File: src/rtl/tis_port_reader_if.sv
// Bundle of node-side and neighbour-side signals for the TIS-100 port reader.
// The master side is the node plus its four neighbours; the slave side is the reader.
interface tis_port_reader_if #(
  parameter int unsigned WORD_SIZE = 11
);

  // Node request side
  logic                   req;
  logic [2:0]             src;
  logic [WORD_SIZE-1:0]   rdata;
  logic                   rvalid;
  logic                   busy;
  logic [2:0]             last_dir;

  // Neighbour side; bit/slice index 0=LEFT 1=RIGHT 2=UP 3=DOWN
  logic [3:0]             nbr_valid;
  logic [4*WORD_SIZE-1:0] nbr_data;
  logic [3:0]             nbr_ack;

  modport master (
    output req, src, nbr_valid, nbr_data,
    input  nbr_ack, rdata, rvalid, busy, last_dir
  );

  modport slave (
    input  req, src, nbr_valid, nbr_data,
    output nbr_ack, rdata, rvalid, busy, last_dir
  );

endinterface

File: src/rtl/tis_port_reader.sv
// TIS-100 blocking port reader: stalls the node until the selected neighbour
// offers a word, acks it, returns it registered, and tracks the LAST direction.
module tis_port_reader #(
  parameter int unsigned WORD_SIZE = 11
) (
  input  logic              CLK,
  input  logic              nRST,
  tis_port_reader_if.slave  bus
);

  typedef enum logic [2:0] {
    SRC_NIL   = 3'b000,
    SRC_ACC   = 3'b001,
    SRC_LEFT  = 3'b010,
    SRC_RIGHT = 3'b011,
    SRC_UP    = 3'b100,
    SRC_DOWN  = 3'b101,
    SRC_ANY   = 3'b110,
    SRC_LAST  = 3'b111
  } src_t;

  typedef enum logic {
    ST_IDLE = 1'b0,
    ST_WAIT = 1'b1
  } state_t;

  state_t               r_state,    w_state_nxt;
  src_t                 r_sel,      w_sel_nxt;
  src_t                 r_last_dir, w_last_nxt;
  logic [WORD_SIZE-1:0] r_rdata,    w_rdata_nxt;
  logic                 r_rvalid,   w_rvalid_nxt;

  src_t                 w_src_in;
  logic [WORD_SIZE-1:0] w_words [4];
  logic [1:0]           w_idx;
  logic                 w_match;
  logic                 w_take;
  logic [3:0]           w_ack;

  // Map a bus bit index back to its src_t direction code.
  function automatic src_t idx_to_src(input logic [1:0] idx);
    case (idx)
      2'd0:    return SRC_LEFT;
      2'd1:    return SRC_RIGHT;
      2'd2:    return SRC_UP;
      default: return SRC_DOWN;
    endcase
  endfunction

  // Map a fixed direction code to its bus bit index.
  function automatic logic [1:0] src_to_idx(input src_t s);
    case (s)
      SRC_LEFT:  return 2'd0;
      SRC_RIGHT: return 2'd1;
      SRC_UP:    return 2'd2;
      SRC_DOWN:  return 2'd3;
      default:   return 2'd0;
    endcase
  endfunction

  assign w_src_in = src_t'(bus.src);

  // Split the packed neighbour data bus into per-direction words.
  always_comb begin
    for (int unsigned i = 0; i < 4; i++) begin
      w_words[i] = bus.nbr_data[i*WORD_SIZE +: WORD_SIZE];
    end
  end

  // Resolve which neighbour is being served this cycle; ANY picks the
  // lowest-index offering neighbour so LEFT wins over RIGHT over UP over DOWN.
  always_comb begin
    w_idx   = '0;
    w_match = 1'b0;
    if (r_sel == SRC_ANY) begin
      for (int unsigned i = 0; i < 4; i++) begin
        if (!w_match && bus.nbr_valid[i]) begin
          w_idx   = i[1:0];
          w_match = 1'b1;
        end
      end
    end else begin
      w_idx   = src_to_idx(r_sel);
      w_match = bus.nbr_valid[w_idx];
    end
  end

  // A take only happens while waiting with a live match; reset suppresses it
  // so an aborted read never consumes a neighbour's word.
  assign w_take = (r_state == ST_WAIT) && w_match && nRST;
  assign w_ack  = w_take ? (4'b0001 << w_idx) : '0;

  // Next-state and register-update logic.
  always_comb begin
    w_state_nxt  = r_state;
    w_sel_nxt    = r_sel;
    w_last_nxt   = r_last_dir;
    w_rdata_nxt  = r_rdata;
    w_rvalid_nxt = 1'b0;
    case (r_state)
      ST_IDLE: begin
        if (bus.req) begin
          case (w_src_in)
            SRC_LEFT, SRC_RIGHT, SRC_UP, SRC_DOWN, SRC_ANY: begin
              w_sel_nxt   = w_src_in;
              w_state_nxt = ST_WAIT;
            end
            SRC_LAST: begin
              if (r_last_dir != SRC_NIL) begin
                w_sel_nxt   = r_last_dir;
                w_state_nxt = ST_WAIT;
              end else begin
                w_rdata_nxt  = '0;
                w_rvalid_nxt = 1'b1;
              end
            end
            default: begin
              // NIL and ACC both read as zero without waiting
              w_rdata_nxt  = '0;
              w_rvalid_nxt = 1'b1;
            end
          endcase
        end
      end
      ST_WAIT: begin
        if (w_take) begin
          w_rdata_nxt  = w_words[w_idx];
          w_rvalid_nxt = 1'b1;
          w_state_nxt  = ST_IDLE;
          if (r_sel == SRC_ANY) begin
            w_last_nxt = idx_to_src(w_idx);
          end
        end
      end
      default: begin
        w_state_nxt = ST_IDLE;
      end
    endcase
  end

  // State and output registers with synchronous active-low reset.
  always_ff @(posedge CLK) begin
    if (!nRST) begin
      r_state    <= ST_IDLE;
      r_sel      <= SRC_NIL;
      r_last_dir <= SRC_NIL;
      r_rdata    <= '0;
      r_rvalid   <= 1'b0;
    end else begin
      r_state    <= w_state_nxt;
      r_sel      <= w_sel_nxt;
      r_last_dir <= w_last_nxt;
      r_rdata    <= w_rdata_nxt;
      r_rvalid   <= w_rvalid_nxt;
    end
  end

  assign bus.nbr_ack  = w_ack;
  assign bus.rdata    = r_rdata;
  assign bus.rvalid   = r_rvalid;
  assign bus.busy     = (r_state == ST_WAIT);
  assign bus.last_dir = r_last_dir;

  a_ack_onehot0 : assert property (@(posedge CLK) $onehot0(bus.nbr_ack));
  a_ack_valid   : assert property (@(posedge CLK) (bus.nbr_ack & ~bus.nbr_valid) == 4'b0000);

endmodule

File: src/flat_wrapper.sv
// flat-port wrapper written by rule: the top's interface ports become plain ports
module tis_port_reader_flat 
#(
  parameter int unsigned WORD_SIZE = 11
)
  (CLK, nRST, bus_req, bus_src, bus_nbr_valid, bus_nbr_data, bus_nbr_ack, bus_rdata, bus_rvalid, bus_busy, bus_last_dir);
  tis_port_reader_if #(.WORD_SIZE(WORD_SIZE)) bus_i ();
  input  logic CLK;
  input  logic nRST;
  input wire logic [$bits(bus_i.req)-1:0] bus_req;
  input wire logic [$bits(bus_i.src)-1:0] bus_src;
  input wire logic [$bits(bus_i.nbr_valid)-1:0] bus_nbr_valid;
  input wire logic [$bits(bus_i.nbr_data)-1:0] bus_nbr_data;
  output wire logic [$bits(bus_i.nbr_ack)-1:0] bus_nbr_ack;
  output wire logic [$bits(bus_i.rdata)-1:0] bus_rdata;
  output wire logic [$bits(bus_i.rvalid)-1:0] bus_rvalid;
  output wire logic [$bits(bus_i.busy)-1:0] bus_busy;
  output wire logic [$bits(bus_i.last_dir)-1:0] bus_last_dir;
  assign bus_i.req = bus_req;
  assign bus_i.src = bus_src;
  assign bus_i.nbr_valid = bus_nbr_valid;
  assign bus_i.nbr_data = bus_nbr_data;
  assign bus_nbr_ack = bus_i.nbr_ack;
  assign bus_rdata = bus_i.rdata;
  assign bus_rvalid = bus_i.rvalid;
  assign bus_busy = bus_i.busy;
  assign bus_last_dir = bus_i.last_dir;
  tis_port_reader #(.WORD_SIZE(WORD_SIZE)) u_core (.CLK(CLK), .nRST(nRST), .bus(bus_i));
endmodule
File: config.mk
export PLATFORM = ihp-sg13g2
export DESIGN_NAME = tis_port_reader_flat
export DESIGN_NICKNAME = d
export VERILOG_FILES = /design/src/rtl/tis_port_reader_if.sv /design/src/rtl/tis_port_reader.sv /design/src/flat_wrapper.sv
export SDC_FILE = /design/constraint.sdc
export NUM_CORES = 1
export LEC_CHECK = 0
export BUFFER_PORTS_ARGS = -buffer_cell sg13g2_buf_2
export CAP_MARGIN = 20
export CORE_MARGIN = 35
export CORE_UTILIZATION = 30
export CTS_CLUSTER_SIZE = 8
export DETAILED_ROUTE_END_ITERATION = 10
export GPL_TIMING_DRIVEN = 0
export PLACE_DENSITY = 0.69
export SETUP_SLACK_MARGIN = 0.02
export SLEW_MARGIN = 20
export SYNTH_ARGS = -nofsm -noshare
export SYNTH_HDL_FRONTEND = slang
export SYNTH_SLANG_ARGS = --single-unit
File: constraint.sdc
create_clock -name CLK -period 1.3 [get_ports CLK]
set_clock_uncertainty 0.2 [all_clocks]
set_input_delay 0.26 -clock CLK [delete_from_list [all_inputs] [get_ports CLK]]
set_output_delay 0.26 -clock CLK [all_outputs]
set_load 0.01 [all_outputs]
Word level (Yosys, flattened, before mapping)
Index checks and enable logic that the tools add are counted.

storage, ports and cells
  register bits after elaboration = 19
  output and inout port bits = 20

cells by class
  magnitude comparators = 2
  equal/unequal tests = 17
  shifts and indexed selects = 1
  multiplexer cells = 38
  bitwise operators = 2
  reduce and logical (&&, ||, !) cells = 15

operators with widths
  cell                                                                    number
  11-bit two-way mux                                                      5
  11-bit case mux with 2 select lines                                     2
  11-bit binary-select mux with 2-bit select                              1
  3-bit equality test (second input constant)                             7
  1-bit two-way mux                                                       16
  3-bit by 2-bit equality test with 1-bit output (second input constant)  3
  3-bit case mux with 3 select lines                                      1
  2-bit two-way mux                                                       4
  1-bit case mux with 2 select lines                                      4
  4-bit AND reduction                                                     2
  2-bit != test (second input constant)                                   3
  2-bit case mux with 3 select lines                                      1
  3-bit case mux with 2 select lines                                      1
  1-bit logical AND                                                       5
  5-bit OR reduction                                                      1
  4-bit two-way mux                                                       1
  1-bit by 2-bit left shift with 4-bit output (first input constant)      1
  3-bit greater-or-equal comparator (second input constant)               1
  1-bit logical NOT                                                       3
  2-bit by 3-bit < comparator with 1-bit output (second input constant)   1
  3-bit two-way mux                                                       1
  3-bit != test (second input constant)                                   1
  2-bit inverter with 3-bit output                                        1
  3-bit AND reduction                                                     1
  8 further kinds                                                         8

Logic depth before layout (Yosys ltp)
Gate-level depths: netlist of run 1.

  depth in word-level cells = 20
  gate-level depth with buffers = 9
  gate-level depth less buffers = 6

Worst setup path before layout of run 1
Ideal clock, no wire load.

  path type = register to output
  start = register u_core.r_sel[1]
  end = output bus_nbr_ack[0]
  arrival time = 0.962 ns
  required time = 0.840 ns
  slack = -0.122 ns
  stages on the path, launching flop included = 8
  cell sequence = dfrbpq_1 buf_8 mux2_1 o21ai_1 a21oi_2 and3_1 buf_2 nor2b_1

between the ends
  word-level cells in the longest chain between the ends = 9

RTL lines
  what                                                                                          line                    source
  start, declared                                                                               tis_port_reader.sv:28   src_t r_sel, w_sel_nxt;
  start signal, assigned                                                                        tis_port_reader.sv:151  r_sel <= w_sel_nxt;
  3-bit equality test / 3-bit by 2-bit equality test with 1-bit output (equally long branches)  tis_port_reader.sv:52   case (s)
  2-bit case mux with 3 select lines                                                            tis_port_reader.sv:52
  2-bit two-way mux                                                                             tis_port_reader.sv:75   if (r_sel == SRC_ANY) begin
  1-bit binary-select mux with 2-bit select                                                     tis_port_reader.sv:84   w_match = bus.nbr_valid[w_idx];
  1-bit two-way mux (not written as such)                                                       tis_port_reader.sv:84
  1-bit two-way mux                                                                             tis_port_reader.sv:75
  1-bit logical AND (2 in a row)                                                                tis_port_reader.sv:90   assign w_take = (r_state == ST_WAIT) && w_match && nRST;
  4-bit two-way mux (*)                                                                         tis_port_reader.sv:91   assign w_ack = w_take ? (4'b0001 << w_idx) : '0;
  end, declared                                                                                 flat_wrapper.sv:14      output wire logic [$bits(bus_i.nbr_ack)-1:0] bus_nbr_ack;

Mark *: on every way between the ends. The rest lies on a longest branch, timed or not. The select of a mux whose other input is x is not followed.

Worst setup path after layout of run 1
  start = register u_core.r_sel[0]
  end = output bus_nbr_ack[0]

The elaborated chain is that of the path after synthesis.

==> metrics, run 1 <==
run status=finished, violations left; failing checks=negative setup slack; GRT Residual Overflow=0; Worst Hold Class=in -> reg; compound-gate portion of the synthesized area=0.0703; cell at the root of the clock tree=buf_4; wire length of the first global-routing pass=11,500 microns; Tapcells=0; unrepaired setup endpoints after global routing=true; Vert. Die Dim=approximately 160 microns; synthesis warning total=1; die area=25,400 sq um; share of power burned in the clock network=0.214; max-fanout violation count=0; power share of the sequential group=0.598; VDD IR-drop max=3.24 mV; mux cell area share after synthesis=0.174; Slew HR=0.923; Clock Sinks=19; dpl cells=253; hold endpoint=u_core.bus.last_dir[2]$_SDFFE_PN0P_; uppermost signal routing layer after detailed routing=Metal4; vias per std cell=5.08; Row Count=22; net count of the finished layout=347; hold buffer count at cts=0; required time at the endpoint of the critical path=about 0.84 ns; initial core utilization=0.323; most used standard cells in the synthesized netlist=nand2_1, mux2_1, dfrbpq_1, nand2b_1, nand3_1; leakage dissipation=240 nW; largest net degree at the start of global routing=9; largest fanout of any net on the critical path=5; I/O Buffers=73; xor and xnor fraction of the mapped netlist area=0; Detailed Route Iter0 Violations=100; Layout Utilization=0.543; Filler cells=approximately 440; cell area after synthesis=2400 sq um; Clock H-tree levels=2; Critical Path AT=1.31 ns; leading cell type by number of instances after synthesis=nand2_1; initial antenna violation count=0; sum of negative setup slack=-5.40 ns; overall via count from detail_route=between 1,000 and 1,500; combinational fraction of design power=0.188; global routing usage summed across all routing layers=0.0414; NetSw=between 0.2 and 0.3 mW; post-synth top area share=0.388; count of antenna-violating nets left after detailed routing=0; area growth from synthesis to final layout=68.1%; fin crit share=1.36; die outline width=159 microns; sequential share of the synthesized area=0.388; worst setup path category=reg -> out; Diodes inserted=0; Yosys cell types=26; type of element launching the critical path=register; register bit count reported by yosys=19; syn avg cell area=15.5 sq um; wire length on Metal3=3100 microns; number of setup violations in the final report=20; total Metal4 wirelength after detailed routing=between 80 and 90 microns; top area cells in the synthesized netlist=dfrbpq_1, mux2_1, nand2_1, nand2b_1, nand3_1; Final HPWL DP=6460 microns; number of optimization iterations in the first detailed-route pass=4; final critical delay including setup and external delays=1.77 ns; I/O pins=74; fraction of layout instances using a drive strength above 1=0.439; fin. max-slew vios=0; combinational family with the most area after synthesis=simple AND/OR/NAND/NOR gates; maximum root-to-sink buffer count=2; clock latency on the worst-skew pair=around 0.18 ns; number of buffers created by CTS=5; PD cells=~350 nW/um^2; highest attainable clock frequency=564 MHz; total power after layout=1.40 mW; DR DRC count=0; cell taking the most area after synthesis=dfrbpq_1; startpoint of the tightest hold check path=nRST; basic-gate share of the synthesized area counting and, or, nand and nor cells=0.318; number of violations of the max-capacitance limit=0; launch instance of the worst register-to-register path=u_core.r_sel[1]$_SDFFE_PN0P_; transition time of the tightest slew-check pin=0.194 ns; worst-case register-to-register setup slack=-0.29 ns; via count of the first global-routing pass=1,512; Worst R2R End=u_core.bus.rdata[6]$_SDFFE_PN0P_; gate count of the mapped netlist=roughly 160; clock-pin slew on the worst setup and hold paths=0.04 ns; predominant post-synthesis flop cell=dfrbpq_1; detailed-route wire length per cell=27.4 microns; total detailed-routing wirelength=8050 microns; PnR worst setup slack=-0.474 ns; Fin. Hold Viols=0; GP Congestion=about 0.54; internal power=1.14 mW; worst hold path stage count=2; endpoint class of the critical path=output pin; net switching fraction of the power=0.182; Register-to-Register Path Depth=12; Metal2 wire length=4860 microns; clock tree from TritonCTS=built; core area=7420 sq um; number of cells in the finished layout apart from fillers=294
-- logic make-up after synthesis --
kind of cell           Yosys count
other                            1
buffers and inverters           11
and+or+nand+nor                 84
AOI/OAI and AO/OA               17
DFF                             19
muxes                           23
-- power by group through the flow --
| stage | clock (mW) | combinational (mW) | sequential (mW) |
|---|---|---|---|
| after global routing | 0.335 | 0.284 | 0.836 |
| after CTS | 0.311 | 0.249 | 0.835 |
| final | 0.299 | 0.263 | 0.835 |
| after detailed placement | 0 | 0.201 | 0.844 |
| after global placement | 0 | 0.195 | 0.843 |
| after floorplan | 0 | 0.101 | 0.846 |
-- timing repair --
action,CTS,global route
gates resized for setup,49,8
pin swaps,24,6
setup endpoints to repair,20,23
setup buffers,26,10
-- how the worst max path moves through the flow --
stage	startpoint	to	slack [ns]	cells past startpoint
CTS	u_core.r_sel[1]$_SDFFE_PN0P_	bus_nbr_ack[3]	-0.47	9
global route	u_core.r_sel[1]$_SDFFE_PN0P_	bus_nbr_ack[2]	-0.57	10
floorplan	u_core.r_sel[1]$_SDFFE_PN0P_	bus_nbr_ack[2]	-0.06	7
detailed placement	u_core.r_sel[1]$_SDFFE_PN0P_	bus_nbr_ack[3]	-0.90	11
finish	u_core.r_sel[0]$_SDFFE_PN0P_	bus_nbr_ack[0]	-0.47	9
global placement	bus_nbr_valid[0]	bus_nbr_ack[2]	-0.40	7
-- critical path, stage by stage, from the launching register on --
cell	delay [ns]
dfrbpq_2	0.20
nand2b_2	0.12
nor4_2	0.21
a21oi_2	0.10
buf_1	0.09
and3_2	0.10
buf_8	0.09
buf_16	0.07
nor2b_2	0.07
buf_2	0.08
-- layer usage --
layer	global-route usage	up-vias
Metal5	0	-
Metal4	0	0
Metal3	0.0574	18
Metal2	0.114	666
Metal1	-	809
-- registers in the layout, summed over array words and instances, names as in the netlist --
name and cells:
u_core.r_sel 3, u_core.bus.last_dir 3, u_core.bus.busy 1, u_core.bus.rdata 11, u_core.bus.rvalid 1
-- metrics by stage --
step                      area, sq um  worst slack [ns]  hold WS [ns]
after floorplan                  2630           -0.0556         0.110
after global placement           3290            -0.402        0.0964
after detailed placement         3340            -0.903         0.101
after CTS                        3940            -0.466        0.0413
after global routing             4030            -0.575        0.0342
final                            4030            -0.474        0.0502
-- final cells by class --
type / count / area, sq um / area share
Timing Repair Buffer: 114 / 1270 / 0.315
Clock inverter: 1 / 5.44 / 0.00135
Clock buffer: 7 / 87.1 / 0.0216
Inverter: 4 / 23.6 / 0.00585
Sequential cell: 19 / 936 / 0.232
Tie cell: 19 / 138 / 0.0342
Multi-Input combinational cell: 124 / 1430 / 0.355
Buffer: 6 / 140 / 0.0347
-- cells in the final DEF (no fill, tap or decap) --
cell type,instances
nand2b_2,1
a21oi_2,4
nor2_1,3
dfrbpq_2,3
and3_2,1
nand2_2,12
nor4_2,1
a21oi_1,6
buf_4,6
buf_2,78
buf_16,6
o21ai_1,5
or4_1,1
or3_2,1
inv_1,4
dfrbpq_1,16
or2_1,2
and3_1,1
nand2b_1,15
a221oi_1,1
nor2b_2,3
and2_1,1
nor2_2,1
a21o_1,1
buf_8,10
nor3_1,1
tiehi,19
nand2_1,14
nor2b_1,6
and4_2,1
nand3_1,14
mux2_1,23
inv_2,1
buf_1,27
nand3b_1,5
Note: power is estimated with default switching activity, not from simulation.
==> inputs of run 2 (changes only) <==
--- a/config.mk
+++ b/config.mk
@@ -7,12 +7,14 @@
 export LEC_CHECK = 0
 export BUFFER_PORTS_ARGS = -buffer_cell sg13g2_buf_2
 export CAP_MARGIN = 20
+export CELL_PAD_IN_SITES_DETAIL_PLACEMENT = 1
+export CELL_PAD_IN_SITES_GLOBAL_PLACEMENT = 2
 export CORE_MARGIN = 35
-export CORE_UTILIZATION = 30
+export CORE_UTILIZATION = 25
 export CTS_CLUSTER_SIZE = 8
 export DETAILED_ROUTE_END_ITERATION = 10
 export GPL_TIMING_DRIVEN = 0
-export PLACE_DENSITY = 0.69
+export PLACE_DENSITY = 0.88
 export SETUP_SLACK_MARGIN = 0.02
 export SLEW_MARGIN = 20
 export SYNTH_ARGS = -nofsm -noshare
==> metrics, run 2 (synthesis results as in run 1) <==
Critical Path AT=1.28 ns (-0.03 ns); most used cell, CP=buf_16; leakage dissipation=329 nW (+37%); DR DRC count=0 (unchanged); transition time of the tightest slew-check pin=0.186 ns (-0.00788 ns); dpl cells=253 (unchanged); Fin. Hold Viols=0 (unchanged); number of cells in the finished layout apart from fillers=293 (-0.34%); crit path buf inv count=6 (+2); worst stage delay on the critical path=0.22 ns (about the same); cell breakdown of the critical path=buf_16 > inv_2 > nor4_2 > buf_1 > a21oi_2 > and3_2 > buf_8 > buf_16 > nor2b_2 > buf_2; fin. max-slew vios=0 (unchanged); Vert. Die Dim=168 microns (+5.4%); required time at the endpoint of the critical path=0.84 ns (about the same); Clock Sinks=19 (unchanged); GP Congestion=0.517 (-3.6%); detailed-route wire length per cell=29.8 microns (+8.8%); vias per std cell=5.02 (-1.1%); I/O pins=74 (unchanged); count of antenna-violating nets left after detailed routing=0 (unchanged); maximum root-to-sink buffer count=2 (unchanged); commonest non-fill, non-tap cells in the layout=buf_2, buf_1, mux2_1; clock tree from TritonCTS=built; wire length of the first global-routing pass=12,300 microns (+7.6%); run status=finished, violations left; leading cell type in the layout, fill and taps excluded=buf_2; Worst Hold Class=in -> reg; Setup Slack @ Placement=-0.925 ns (-0.0227 ns); unrepaired setup endpoints after global routing=true; summed area of non-filler cells in the final layout=3920 sq um (-2.7%); hold buffer count at cts=0 (unchanged); total detailed-routing wirelength=8720 microns (+8.4%); die area=28,200 sq um (+11%); core area=9210 sq um (+24%); clock-pin slew on the worst setup and hold paths=0.04 ns (about the same); largest fanout of any net on the critical path=8 (+3); number of buffers created by CTS=5 (unchanged); die outline width=168 microns (+5.4%); Final HPWL DP=7020 microns (+8.6%); overall via count from detail_route=1,472 (-1.4%); area growth from synthesis to final layout=63.5%; initial antenna violation count=0 (unchanged); initial core utilization=0.260 (-0.0626); fin crit share=1.34 (-0.0256); global routing usage summed across all routing layers=0.0401 (-0.00125); Row Count=25 (+14%); fraction of layout instances using a drive strength above 1=0.403 (-0.0360); Slew HR=0.926 (+0.00314); final critical delay including setup and external delays=1.74 ns (-0.0333 ns); failing checks=negative setup slack; number of setup violations in the final report=20 (unchanged); Diodes inserted=0 (unchanged); I/O Buffers=73 (unchanged); Placed Instance Area=3340 sq um (unchanged); worst setup path category=reg -> out; Clock H-tree levels=2 (unchanged); flip-flop count of the largest register, all copies and words added=11 (unchanged); Tapcells=0 (unchanged); net count of the finished layout=346 (-0.29%); largest net degree at the start of global routing=9 (unchanged); via count of the first global-routing pass=1,548 (+2.4%); number of optimization iterations in the first detailed-route pass=4 (unchanged); PnR worst setup slack=-0.440 ns (+0.0333 ns); VDD IR-drop max=2.38 mV (-27%); cell at the root of the clock tree=buf_4; Detailed Route Iter0 Violations=43 (-57%); type of element launching the critical path=register; endpoint class of the critical path=output pin; max-fanout violation count=0 (unchanged); number of violations of the max-capacitance limit=0 (unchanged); GRT Residual Overflow=0 (unchanged); clock latency on the worst-skew pair=0.19 ns (about the same); PD cells=355 nW/um^2 (+2.5%); crit-path leading delay family=buffers and inverters; highest attainable clock frequency=575 MHz (+1.9%); slowest stage cell on the critical path=dfrbpq_2
[run 2: cell types whose count changed in the layout (fill, tap and decap cells not counted), sizes merged]
cell / change
buf: -1
[run 2: timing repair]
item	4_1_cts	5_1_grt
setup buffers	22	12
pin swaps	14	10
setup endpoints to repair	20	23
gates resized for setup	31	7
[run 2: layer usage]
layer,global-route usage,routed length [microns],up-vias
Metal3,0.0550,3270,14
Metal1,-,-,802
Metal4,0,33,0
Metal5,0,0,-
Metal2,0.111,5420,656
[run 2: power breakdown]
part           internal [mW]  switching, mW
Clock                  0.161          0.147
Combinational          0.146          0.104
Sequential             0.823         0.0118
Total                   1.13          0.263
[run 2: path summary, 6_finish.rpt]
check	start	endpoint	slack [ns]	depth (start not counted)
worst max-delay path	u_core.r_sel[1]$_SDFFE_PN0P_	bus_nbr_ack[0]	-0.44	10
worst min-delay path	nRST	u_core.bus.last_dir[2]$_SDFFE_PN0P_	0.05	2
worst max register to register	u_core.r_sel[1]$_SDFFE_PN0P_	u_core.bus.rdata[3]$_SDFFE_PN0P_	-0.34	11
worst min register to register	u_core.bus.rdata[7]$_SDFFE_PN0P_	u_core.bus.rdata[7]$_SDFFE_PN0P_	0.11	2
[run 2: area by class of cell]
class / instances / area, sq um
buffer: 6 / 152
clock buffer: 7 / 87.1
clock inverter: 1 / 5.44
fill: 690 / 5290
inverter: 4 / 23.6
multi-input combinational: 124 / 1400
sequential: 19 / 938
tie: 19 / 138
timing repair buffer: 113 / 1170
[run 2: through the flow]
| stage | power [mW] | setup TNS [ns] | hold WS [ns] | util |
|---|---|---|---|---|
| final | 1.39 | -5.34 | 0.0496 | 0.426 |
| after global routing | 1.45 | -7.31 | 0.0376 | 0.426 |
| after CTS | 1.39 | -6.10 | 0.0384 | 0.418 |
| after detailed placement | 1.05 | -13.41 | 0.105 | 0.363 |
| after global placement | 1.04 | -3.86 | 0.0960 | 0.357 |
| after floorplan | 0.946 | -0.717 | 0.110 | - |
